==> src/rtl/adder64_seq_pkg.sv <==
// adder64_seq_pkg: shared constants and FSM state encoding for the sequential 64-bit adder
package adder64_seq_pkg;
    localparam int SLICE_W = 16;
    localparam int NSLICE  = 4;
    localparam int W       = SLICE_W * NSLICE;
    localparam int CNT_W   = $clog2(NSLICE);
    localparam logic [1:0] IDLE = 2'd0;
    localparam logic [1:0] RUN  = 2'd1;
    localparam logic [1:0] DONE = 2'd2;
endpackage

==> src/rtl/adder64_seq_ctrl_adder16.sv <==
// adder16: combinational 16-bit ripple slice
//   A, B : 16-bit operands, bit 1 = LSB
//   c0   : carry-in
//   S    : 16-bit sum
//   c16  : carry-out
module adder16 (
    input  logic [16:1] A,
    input  logic [16:1] B,
    input  logic        c0,
    output logic [16:1] S,
    output logic        c16
);
    assign {c16, S} = {1'b0, A} + {1'b0, B} + {16'd0, c0};
endmodule

==> src/rtl/adder64_seq_ctrl.sv <==
// adder64_seq_ctrl: 64-bit adder time-multiplexing one adder16 over four cycles, LSB slice first
//   clk, rst_n           : clock, asynchronous active-low reset
//   in_valid / in_ready  : operand handshake (in_ready high only in IDLE)
//   A, B, c0             : operands and carry-in, bit 1 = LSB
//   out_valid / out_ready: result handshake
//   S, c64               : sum and carry-out, held stable while out_valid
//   busy                 : FSM not in IDLE
//   ovf                  : signed overflow, present only when ADDER64_SEQ_OVF_EN is defined
module adder64_seq_ctrl
    import adder64_seq_pkg::*;
(
    input  logic         clk,
    input  logic         rst_n,
    input  logic         in_valid,
    output logic         in_ready,
    input  logic [W:1]   A,
    input  logic [W:1]   B,
    input  logic         c0,
    output logic         out_valid,
    input  logic         out_ready,
    output logic [W:1]   S,
    output logic         c64,
    output logic         busy
`ifdef ADDER64_SEQ_OVF_EN
    ,
    output logic         ovf
`endif
);
    logic [1:0]         state;
    logic [CNT_W-1:0]   cnt;
    logic [W-1:0]       a_reg, b_reg, s_reg;
    logic               carry, c64_reg;
    logic [SLICE_W-1:0] a_sl, b_sl, sum_sl;
    logic               c16;
    logic               last;
    assign a_sl = a_reg[int'(cnt)*SLICE_W +: SLICE_W];
    assign b_sl = b_reg[int'(cnt)*SLICE_W +: SLICE_W];
    assign last = cnt == CNT_W'(NSLICE - 1);
    adder16 u_slice (
        .A   (a_sl),
        .B   (b_sl),
        .c0  (carry),
        .S   (sum_sl),
        .c16 (c16)
    );
    always_ff @(posedge clk or negedge rst_n) begin
        if (!rst_n) begin
            state   <= IDLE;
            cnt     <= '0;
            a_reg   <= '0;
            b_reg   <= '0;
            s_reg   <= '0;
            carry   <= 1'b0;
            c64_reg <= 1'b0;
        end else begin
            case (state)
                IDLE: if (in_valid) begin
                    a_reg <= A;
                    b_reg <= B;
                    carry <= c0;
                    cnt   <= '0;
                    state <= RUN;
                end
                RUN: begin
                    s_reg[int'(cnt)*SLICE_W +: SLICE_W] <= sum_sl;
                    carry <= c16;
                    cnt   <= cnt + 1'b1;
                    if (last) begin
                        c64_reg <= c16;
                        state   <= DONE;
                    end
                end
                DONE: if (out_ready) state <= IDLE;
                default: state <= IDLE;
            endcase
        end
    end
`ifdef ADDER64_SEQ_OVF_EN
    logic ovf_reg;
    // carry into the MSB is recovered from the top bit's sum: a ^ b ^ s
    always_ff @(posedge clk or negedge rst_n) begin
        if (!rst_n) ovf_reg <= 1'b0;
        else if (state == RUN && last) ovf_reg <= a_sl[SLICE_W-1] ^ b_sl[SLICE_W-1] ^ sum_sl[SLICE_W-1] ^ c16;
    end
    assign ovf = ovf_reg;
`endif
    assign in_ready  = state == IDLE;
    assign out_valid = state == DONE;
    assign busy      = state != IDLE;
    assign S         = s_reg;
    assign c64       = c64_reg;
endmodule

==> config.mk <==
export PLATFORM = ihp-sg13g2
export DESIGN_NAME = adder64_seq_ctrl
export DESIGN_NICKNAME = d
export VERILOG_FILES = /design/src/rtl/adder64_seq_pkg.sv /design/src/rtl/adder64_seq_ctrl_adder16.sv /design/src/rtl/adder64_seq_ctrl.sv
export SDC_FILE = /design/constraint.sdc
export NUM_CORES = 1
export LEC_CHECK = 0
export ABC_AREA = 1
export BUFFER_PORTS_ARGS = -buffer_cell sg13g2_buf_4
export CAP_MARGIN = 20
export CORE_MARGIN = 25
export CORE_UTILIZATION = 25
export CTS_BUF_LIST = sg13g2_buf_8
export CTS_CLUSTER_DIAMETER = 150
export DETAILED_ROUTE_END_ITERATION = 8
export SLEW_MARGIN = 20
export SYNTH_ARGS = -nofsm -noshare
export SYNTH_HDL_FRONTEND = slang
export SYNTH_SLANG_ARGS = --single-unit
==> constraint.sdc <==
create_clock -name clk -period 5.1 [get_ports clk]
set_input_delay 1.02 -clock clk [delete_from_list [all_inputs] [get_ports clk]]
set_output_delay 1.02 -clock clk [all_outputs]
set_load 0.02 [all_outputs]
==> out/qor.yml, run 1 <==
final_layout:
  nets: 1186
  finish.utilization: 0.3219
  n_antenna_cell: 0
  drive_gt1_frac: 0.2658
  mostFrequentLayoutCell: "buf_4"
  final_cell_mix: "buf_4 (200), dfrbpq_1 (198), mux2_1 (133), buf_1 (86), nor2_1 (85)"
  syn_to_final_growth_pct: 26.70
clock_tree:
  root_buffer: "buf_8"
  cts_setup_buffers: 0
  numClockSinks: 198
  cts.htree.levels: 5
  ctsResizeCount: 0
  clock_latency_ns: 0.32
  cts_tree: "done"
  hold_buffers: 0
  cts_buffers: 49
  clkTransAtPathRegs_ns: 0.03
  cts.path.max_buffers: 3
synth:
  netlist_instances: 757
  syn-cell-area_sq_um: 15970
  synth.distinct_cells: 31
  ys_seq_elements: 198
  yosysSeqAreaShare: 0.6074
  yosysWarnings: 1
  synth_fp_nets: 890
  avgSynthCellArea_sq_um: 21.10
drt:
  drt-total-wl_um: 41190
  post_drt_wl_per_cell_um: 38.97
  ant_nets: 0
  drtIter0Drc: 332
  drcViolationCount: 0
  dr_total_vias: 6336
  dr.pass1.iters: 4
  avgViaCountPerCell: 5.994
sta:
  setup_viol: 0
  fanout_violations: 1
  worst_slack_ns: 2.348
  worst_pin_slew_ns: 0.4076
  finalSetupTns_ns: 0
  slew_headroom: 0.8374
  hold_viol_final: 0
  period_share: 0.5396
  max_freq_mhz: 363.4
  period_needed_ns: 2.752
  finClkSkew_ns: 0.01301
  maxSlewViolCount: 0
  rsz0062_at_grt: "false"
floorplanning:
  die_w_um: 302.8
  taps: 0
  initial_core_util: 0.2541
  dieHeight_um: 302.8
  io_pins: 201
  core_region_area_sq_um: 62870
  die-area_sq_um: 91660
  rows: 66
place:
  dp_slack_ns: 2.375
  dp_hpwl_um: 33950
  numPortBuffers: 200
  gp_congestion: 0.5653
hold_path:
  min_from: "a_reg[33]"
  hp-class: "reg2reg"
  whs_endpoint: "a_reg[33]"
  hold_depth: 2
setup_path:
  crit_slowest_cell: "dfrbpq_1"
  reg2reg_from: "cnt[0]"
  path_max_fanout: 8
  critPathMaxStageDelay_ns: 0.23
  critPathRequiredTime_ns: 5.27
  criticalPathCategory: "reg2reg"
  ff2ff_path_depth: 25
  startpoint_type: "register"
  cp-end-kind: "register"
  reg2reg_to: "S[64]"
  reg2reg_setup_slack_ns: 2.35
  critPathMostFrequentCell: "nand2_2"
  arrival_ns: 2.93
grt:
  grt_pass1_wl_um: 59120
  grt-ovfl-total: 0
  grt_max_degree: 17
  grt_usage: 0.05876
  grt_antenna_before_repair: 0
  grt_pass1_vias: 7356
run_status:
  status: "complete, but fails checks"
  violations: "fanout limit"
job:
  cap_violations: 0
==> cell families (layout without fill, tap and decap cells) <==
family	count (synthesis)	count (layout)	share of synthesized area
AND/OR/NAND/NOR	210	210	0.1054
XOR/XNOR	21	21	0.01909
multiplexers	133	133	0.1511
buffers and inverters	67	367	0.03761
AO/OA/AOI/OAI	128	128	0.07941
flip-flops	198	198	0.6074
==> synthesized netlist by cell type (all sizes together) <==
cell / number / area, sq um
xnor2: 12 / 174.2
inv: 25 / 139.7
a22oi: 52 / 564.1
a21oi: 66 / 609.6
a21o: 1 / 12.70
nor4: 1 / 10.89
or2: 3 / 29.03
nand4: 2 / 21.77
nor3: 1 / 9.072
o21ai: 9 / 81.65
nor2b: 2 / 18.14
nand2b: 7 / 68.95
nor2: 91 / 682.2
xor2: 9 / 130.6
dfrbpq: 198 / 9700
nand3: 10 / 90.72
nand2: 88 / 707.6
buf: 41 / 446.3
and2: 5 / 45.36
mux2: 133 / 2413
dlygate4sd2: 1 / 14.52
==> critical path, delay by kind of cell (launching register included) <==
| kind | cells | cell delay, ns |
|---|---|---|
| XOR/XNOR | 1 | 0.18 |
| AO/OA/AOI/OAI | 2 | 0.18 |
| flip-flops | 1 | 0.23 |
| AND/OR/NAND/NOR | 17 | 1.16 |
| buffers and inverters | 5 | 0.85 |
==> how the worst max path moves through the flow <==
stage            from    end  slack [ns]  cells past startpoint
5_1_grt        cnt[0]  S[64]        2.04                     25
2_1_floorplan  cnt[1]  S[16]        2.99                     29
4_1_cts        cnt[0]  S[64]        2.36                     25
6_report       cnt[0]  S[64]        2.35                     25
3_5_place_dp   cnt[0]  S[64]        2.37                     25
3_3_place_gp   cnt[1]  S[64]        2.46                     29
==> cell type report <==
class	instances	area, sq um
Inverter	25	139.7
Fill cell	4047	42630
Sequential cell	198	9700
Multi-Input combinational cell	492	5672
Timing Repair Buffer	287	3536
Clock buffer	49	1156
Clock inverter	6	32.66
==> routing by layer <==
metal,wire length (um),GRT usage
Metal2,19330,0.1241
Metal3,21220,0.1094
Metal4,641,0.002711
Metal5,0,0
==> stage by stage <==
stage	std cells	area [sq um]	hold slack [ns]
after floorplan	757	15970	0.2712
after global routing	1057	20240	0.3172
after CTS	1057	20240	0.2994
after detailed placement	1002	19050	0.2891
final	1057	20240	0.2980
after global placement	1002	19050	0.2850
Power of run 1 is not shown: default switching activity piles up to over one toggle a cycle in this logic, so the estimate is an artifact.
==> run 2: changes to the inputs <==
==> constraint.sdc (replaced) <==
create_clock -name clk -period 2.5 [get_ports clk]
set_input_delay 0.5 -clock clk [delete_from_list [all_inputs] [get_ports clk]]
set_output_delay 0.5 -clock clk [all_outputs]
set_load 0.02 [all_outputs]
==> run 2 against run 1 <==
- the flow still finishes with violations (fanout limit)
- clock skew down 0.0024 ns
- highest routed layer unchanged
- critical path depth up 4
- non-clock buffer count up 30
- die area unchanged
- largest cell class unchanged
- sequential share of layout area down 0.90 points
- wire length down 1.3%
- first-iteration DRC count down 19%
- setup slack worse by 2.3 ns
- register-to-register slack worse by 2.3 ns
==> out/qor.yml, run 2 (synthesized netlist as in run 1, its figures left out) <==
sta:
  finalSetupTns_ns: 0  # unchanged
  rsz0062_at_grt: "true"
  maxSlewViolCount: 0  # unchanged
  period_needed_ns: 2.416  # -0.3358 ns
  finClkSkew_ns: 0.01058  # -0.002434 ns
  setup_viol: 0  # unchanged
  max_freq_mhz: 413.9  # +14%
  worst_pin_slew_ns: 0.4378  # +0.03024 ns
  slew_headroom: 0.8254  # -0.01206
  fanout_violations: 1  # unchanged
  hold_viol_final: 0  # unchanged
  period_share: 0.9664  # +0.4269
final_layout:
  n_antenna_cell: 0  # unchanged
  multi_input_area_sq_um: 5741  # +1.2%
  final_cell_mix: "buf_4 (202), dfrbpq_1 (196), mux2_1 (133), buf_1 (99), nor2_1 (82)"
  mostFrequentLayoutCell: "buf_4"
  drive_gt1_frac: 0.2916  # +0.02578
  finish.utilization: 0.3281  # +0.006263
  syn_to_final_growth_pct: 29.16
  nets: 1216  # +2.5%
  seqCellArea_sq_um: 9703  # about the same
  fill_cells: 3996  # -1.3%
run_status:
  status: "complete, but fails checks"
  violations: "fanout limit"
setup_path:
  reg2reg_from: "cnt[0]"
  critPathRequiredTime_ns: 2.68  # -2.59 ns
  criticalPathCategory: "reg2reg"
  path_max_fanout: 6  # -2
  crit_slowest_cell: "dfrbpq_2"
  reg2reg_to: "S[16]"
  startpoint_type: "register"
  critPathMaxStageDelay_ns: 0.23  # about the same
  critPathMostFrequentCell: "nand2_2"
  ff2ff_path_depth: 29  # +16%
  arrival_ns: 2.60  # -0.33 ns
  reg2reg_setup_slack_ns: 0.08  # -2.26 ns
  cp-end-kind: "register"
floorplanning:
  die_w_um: 302.8  # unchanged
  initial_core_util: 0.2541  # unchanged
  taps: 0  # unchanged
  io_pins: 201  # unchanged
  core_region_area_sq_um: 62870  # unchanged
  rows: 66  # unchanged
  dieHeight_um: 302.8  # unchanged
  die-area_sq_um: 91660  # unchanged
place:
  dp_hpwl_um: 32920  # -3.0%
  gp_congestion: 0.5548  # -1.9%
  numPortBuffers: 200  # unchanged
drt:
  drcViolationCount: 0  # unchanged
  drtIter0Drc: 269  # -19%
  avgViaCountPerCell: 6.000  # about the same
  dr_total_vias: 6522  # +2.9%
  ant_nets: 0  # unchanged
  dr.pass1.iters: 4  # unchanged
  drt-total-wl_um: 40670  # -1.3%
  post_drt_wl_per_cell_um: 37.41  # -4.0%
hold_path:
  min_from: "a_reg[33]"
  whs_endpoint: "a_reg[33]"
  hold_depth: 2  # unchanged
  hp-class: "reg2reg"
clock_tree:
  clkTransAtPathRegs_ns: 0.03  # about the same
  cts_buffers: 49  # unchanged
  root_buffer: "buf_8"
  numClockSinks: 198  # unchanged
  cts_tree: "done"
  cts.htree.levels: 5  # unchanged
  clock_latency_ns: 0.31  # about the same
  cts.path.max_buffers: 3  # unchanged
grt:
  grt_pass1_vias: 7283  # -0.99%
  grt_usage: 0.05757  # -0.001194
  grt_antenna_before_repair: 0  # unchanged
  grt_max_degree: 17  # unchanged
  grt_pass1_wl_um: 58180  # -1.6%
  grt-ovfl-total: 0  # unchanged
job:
  cap_violations: 0  # unchanged
==> run 2: cell count changes in the layout (fill, tap and decap cells not counted), moves of 3 or more <==
cell,previous run,this run
a21oi_2,2,6
buf_2,1,12
nand2_1,69,59
nor2_2,6,9
a21oi_1,64,60
nand2_2,19,29
buf_8,49,53
nor2_1,85,82
buf_1,86,99
==> run 2: repair_timing <==
action                                  4_1_cts  5_1_grt
setup buffers                                 1       18
pin swaps                                     1        9
resized for setup                             0       29
hold buffers                                  0        0
endpoints found under the setup margin        1       22
==> run 2: worst max path at each step <==
| stage | start | endpoint | slack (ns) | depth (start not counted) |
|---|---|---|---|---|
| after floorplan | cnt[1] | S[16] | 0.39 | 29 |
| after global placement | cnt[1] | S[31] | 0.05 | 25 |
| after detailed placement | cnt[1] | S[31] | 0.004 | 27 |
| after CTS | cnt[1] | S[16] | 0.01 | 29 |
| after global routing | cnt[0] | S[16] | -0.08 | 29 |
| final | cnt[0] | S[16] | 0.08 | 29 |
==> run 2: layer usage <==
metal	track usage	vias to the layer above	routed length, um
Metal5	0	-	0
Metal4	0	0	227
Metal3	0.1085	52	21130
Metal2	0.1225	3057	19300
Metal1	-	3413	-
==> run 2: per-stage QoR <==
step | setup WS [ns] | hold slack, ns | std cells | area (sq um)
3_3_place_gp | 0.05266 | 0.2941 | 1013 | 19140
6_report | 0.08388 | 0.3043 | 1087 | 20630
3_5_place_dp | 0.004103 | 0.2955 | 1013 | 19140
4_1_cts | 0.01364 | 0.3072 | 1069 | 20340
2_1_floorplan | 0.3935 | 0.2712 | 757 | 15970
5_1_grt | -0.07782 | 0.3203 | 1087 | 20630
==> run 2: layout make-up <==
type,instances,area share
Sequential cell,198,0.4704
Multi-Input combinational cell,492,0.2783
Timing Repair Buffer,317,0.1868
Clock buffer,49,0.05602
Inverter,25,0.006948
Clock inverter,6,0.001583
==> run 2: critical path, delay by kind of cell (launching register included) <==
family                 cells  cell delay (ns)
AND/OR/NAND/NOR           24             1.51
buffers and inverters      1             0.11
XOR/XNOR                   1             0.11
flip-flops                 1             0.23
AO/OA/AOI/OAI              3             0.32
Power of run 2 is left out for the same reason.
==> run 3: changes to the inputs <==
--- a/config.mk
+++ b/config.mk
@@ -13,6 +13,7 @@
 export CTS_BUF_LIST = sg13g2_buf_8
 export CTS_CLUSTER_DIAMETER = 150
 export DETAILED_ROUTE_END_ITERATION = 8
+export PLACE_DENSITY = 0.54
 export SLEW_MARGIN = 20
 export SYNTH_ARGS = -nofsm -noshare
 export SYNTH_HDL_FRONTEND = slang
==> constraint.sdc (replaced) <==
create_clock -name clk -period 2.45 [get_ports clk]
set_input_delay 0.49 -clock clk [delete_from_list [all_inputs] [get_ports clk]]
set_output_delay 0.49 -clock clk [all_outputs]
set_load 0.02 [all_outputs]
==> run 3 against run 2 <==
- the run still ends with fanout limit unresolved
- final cell count increased by 0.55%
- register-to-register slack improved by 0.02 ns
- global-route usage hardly changed
- count of clock-buffer cells in the layout did not move
- non-clock buffer count is 6 higher
- highest routed layer unchanged
==> out/qor.yml, run 3 (synthesized netlist as in run 1, its figures left out) <==
run_status:
  status: "complete, but fails checks"
  violations: "fanout limit"
grt:
  grt_usage: 0.05755  # about the same
  grt_pass1_vias: 7283  # unchanged
  grt_max_degree: 17  # unchanged
  grt-ovfl-total: 0  # unchanged
  grt_antenna_before_repair: 0  # unchanged
  grt_pass1_wl_um: 58250  # +0.11%
hold_path:
  hold_depth: 2  # unchanged
  whs_endpoint: "S[49]"
  hp-class: "reg2reg"
  min_from: "S[49]"
final_layout:
  mostFrequentLayoutCell: "buf_4"
  nets: 1222  # +0.49%
  final_cell_mix: "buf_4 (201), dfrbpq_1 (196), mux2_1 (133), buf_1 (107), nor2_1 (84)"
  drive_gt1_frac: 0.2800  # -0.01166
  syn_to_final_growth_pct: 28.94
  n_antenna_cell: 0  # unchanged
  design_area_sq_um: 20600  # -0.17%
clock_tree:
  cts.path.max_buffers: 3  # unchanged
  numClockSinks: 198  # unchanged
  clkTransAtPathRegs_ns: 0.03  # about the same
  cts.htree.levels: 5  # unchanged
  cts_tree: "done"
  cts_buffers: 49  # unchanged
  clock_latency_ns: 0.31  # about the same
  root_buffer: "buf_8"
setup_path:
  crit_slowest_cell: "dfrbpq_2"
  cp-end-kind: "register"
  criticalPathCategory: "reg2reg"
  reg2reg_setup_slack_ns: 0.10  # +0.02 ns
  critPathMostFrequentCell: "nand2_2"
  path_max_fanout: 8  # +2
  critPathMaxStageDelay_ns: 0.23  # about the same
  reg2reg_from: "cnt[1]"
  reg2reg_to: "S[48]"
  arrival_ns: 2.52  # -0.08 ns
  ff2ff_path_depth: 29  # unchanged
  startpoint_type: "register"
  critPathRequiredTime_ns: 2.62  # -0.06 ns
drt:
  dr_total_vias: 6388  # -2.1%
  drcViolationCount: 0  # unchanged
  drt-total-wl_um: 40420  # -0.60%
  ant_nets: 0  # unchanged
  post_drt_wl_per_cell_um: 36.98  # -1.1%
  dr.pass1.iters: 4  # unchanged
  avgViaCountPerCell: 5.844  # -2.6%
  drtIter0Drc: 216  # -20%
floorplanning:
  die-area_sq_um: 91660  # unchanged
  rows: 66  # unchanged
  taps: 0  # unchanged
  dieHeight_um: 302.8  # unchanged
  die_w_um: 302.8  # unchanged
  io_pins: 201  # unchanged
  initial_core_util: 0.2541  # unchanged
  core_region_area_sq_um: 62870  # unchanged
sta:
  maxSlewViolCount: 0  # unchanged
  period_needed_ns: 2.345  # -0.07097 ns
  slew_headroom: 0.8619  # +0.03651
  hold_viol_final: 0  # unchanged
  fanout_violations: 1  # unchanged
  period_share: 0.9572  # -0.009245
  rsz0062_at_grt: "true"
  setup_viol: 0  # unchanged
  worst_pin_slew_ns: 0.3463  # -0.09154 ns
  finClkSkew_ns: 0.008252  # -0.002324 ns
  max_freq_mhz: 426.4  # +3.0%
place:
  placed_cell_area_sq_um: 19180  # +0.19%
  numPortBuffers: 200  # unchanged
  gp_congestion: 0.5369  # -3.2%
  dp_hpwl_um: 32950  # about the same
job:
  cap_violations: 0  # unchanged
run 3: changes by cell type in the layout (fill, tap and decap cells not counted), sizes merged:
cell,previous run,this run
buf,366,372
run 3: cell type report:
cell class / instances / area, sq um
clock inverters: 6 / 32.66
clock buffers: 49 / 1156
fillers: 4025 / 42270
repair buffers: 323 / 3845
multi-input cells: 492 / 5708
flip-flops and latches: 198 / 9703
inverters: 25 / 150.6
run 3: worst max-delay path, delay by kind of cell, from the launching register on:
| family | cells | cell delay [ns] |
|---|---|---|
| AOI/OAI and AO/OA | 3 | 0.28 |
| xor gates and xnor gates | 1 | 0.11 |
| buffers and inverters | 1 | 0.10 |
| DFF | 1 | 0.23 |
| and+or+nand+nor | 24 | 1.50 |
run 3: timing repair:
| item | CTS | global route |
|---|---|---|
| hold buffers | 0 | 0 |
| pin swaps | 2 | 11 |
| setup buffers | 2 | 17 |
| setup endpoints to repair | 9 | 22 |
| resized for setup | 4 | 18 |
run 3: routing by layer:
metal,GRT usage,routed length [um]
Metal2,0.1183,19020
Metal4,0,155
Metal3,0.1117,21250
Metal5,0,0
run 3: stage by stage:
step / cells / hold WS [ns] / worst slack (ns) / setup TNS, ns / utilization
after floorplan: 757 / 0.2712 / 0.3435 / 0 / -
after global placement: 1019 / 0.2966 / 0.02081 / 0 / 0.3051
final: 1093 / 0.3020 / 0.1048 / 0 / 0.3276
after detailed placement: 1019 / 0.2955 / -0.02669 / -0.08994 / 0.3051
after global routing: 1093 / 0.3198 / -0.1273 / -1.085 / 0.3276
after CTS: 1076 / 0.3065 / 0.006139 / 0 / 0.3243
run 3: how the worst max path moves through the flow:
stage / endpoint / slack (ns) / cells past startpoint / from
after floorplan: S[16] / 0.34 / 29 / cnt[1]
after global placement: S[47] / 0.02 / 26 / cnt[1]
after detailed placement: S[15] / -0.03 / 21 / cnt[1]
after CTS: S[48] / 0.006 / 30 / cnt[0]
after global routing: S[48] / -0.13 / 29 / cnt[1]
final: S[48] / 0.10 / 29 / cnt[1]
Power of run 3 is left out for the same reason.
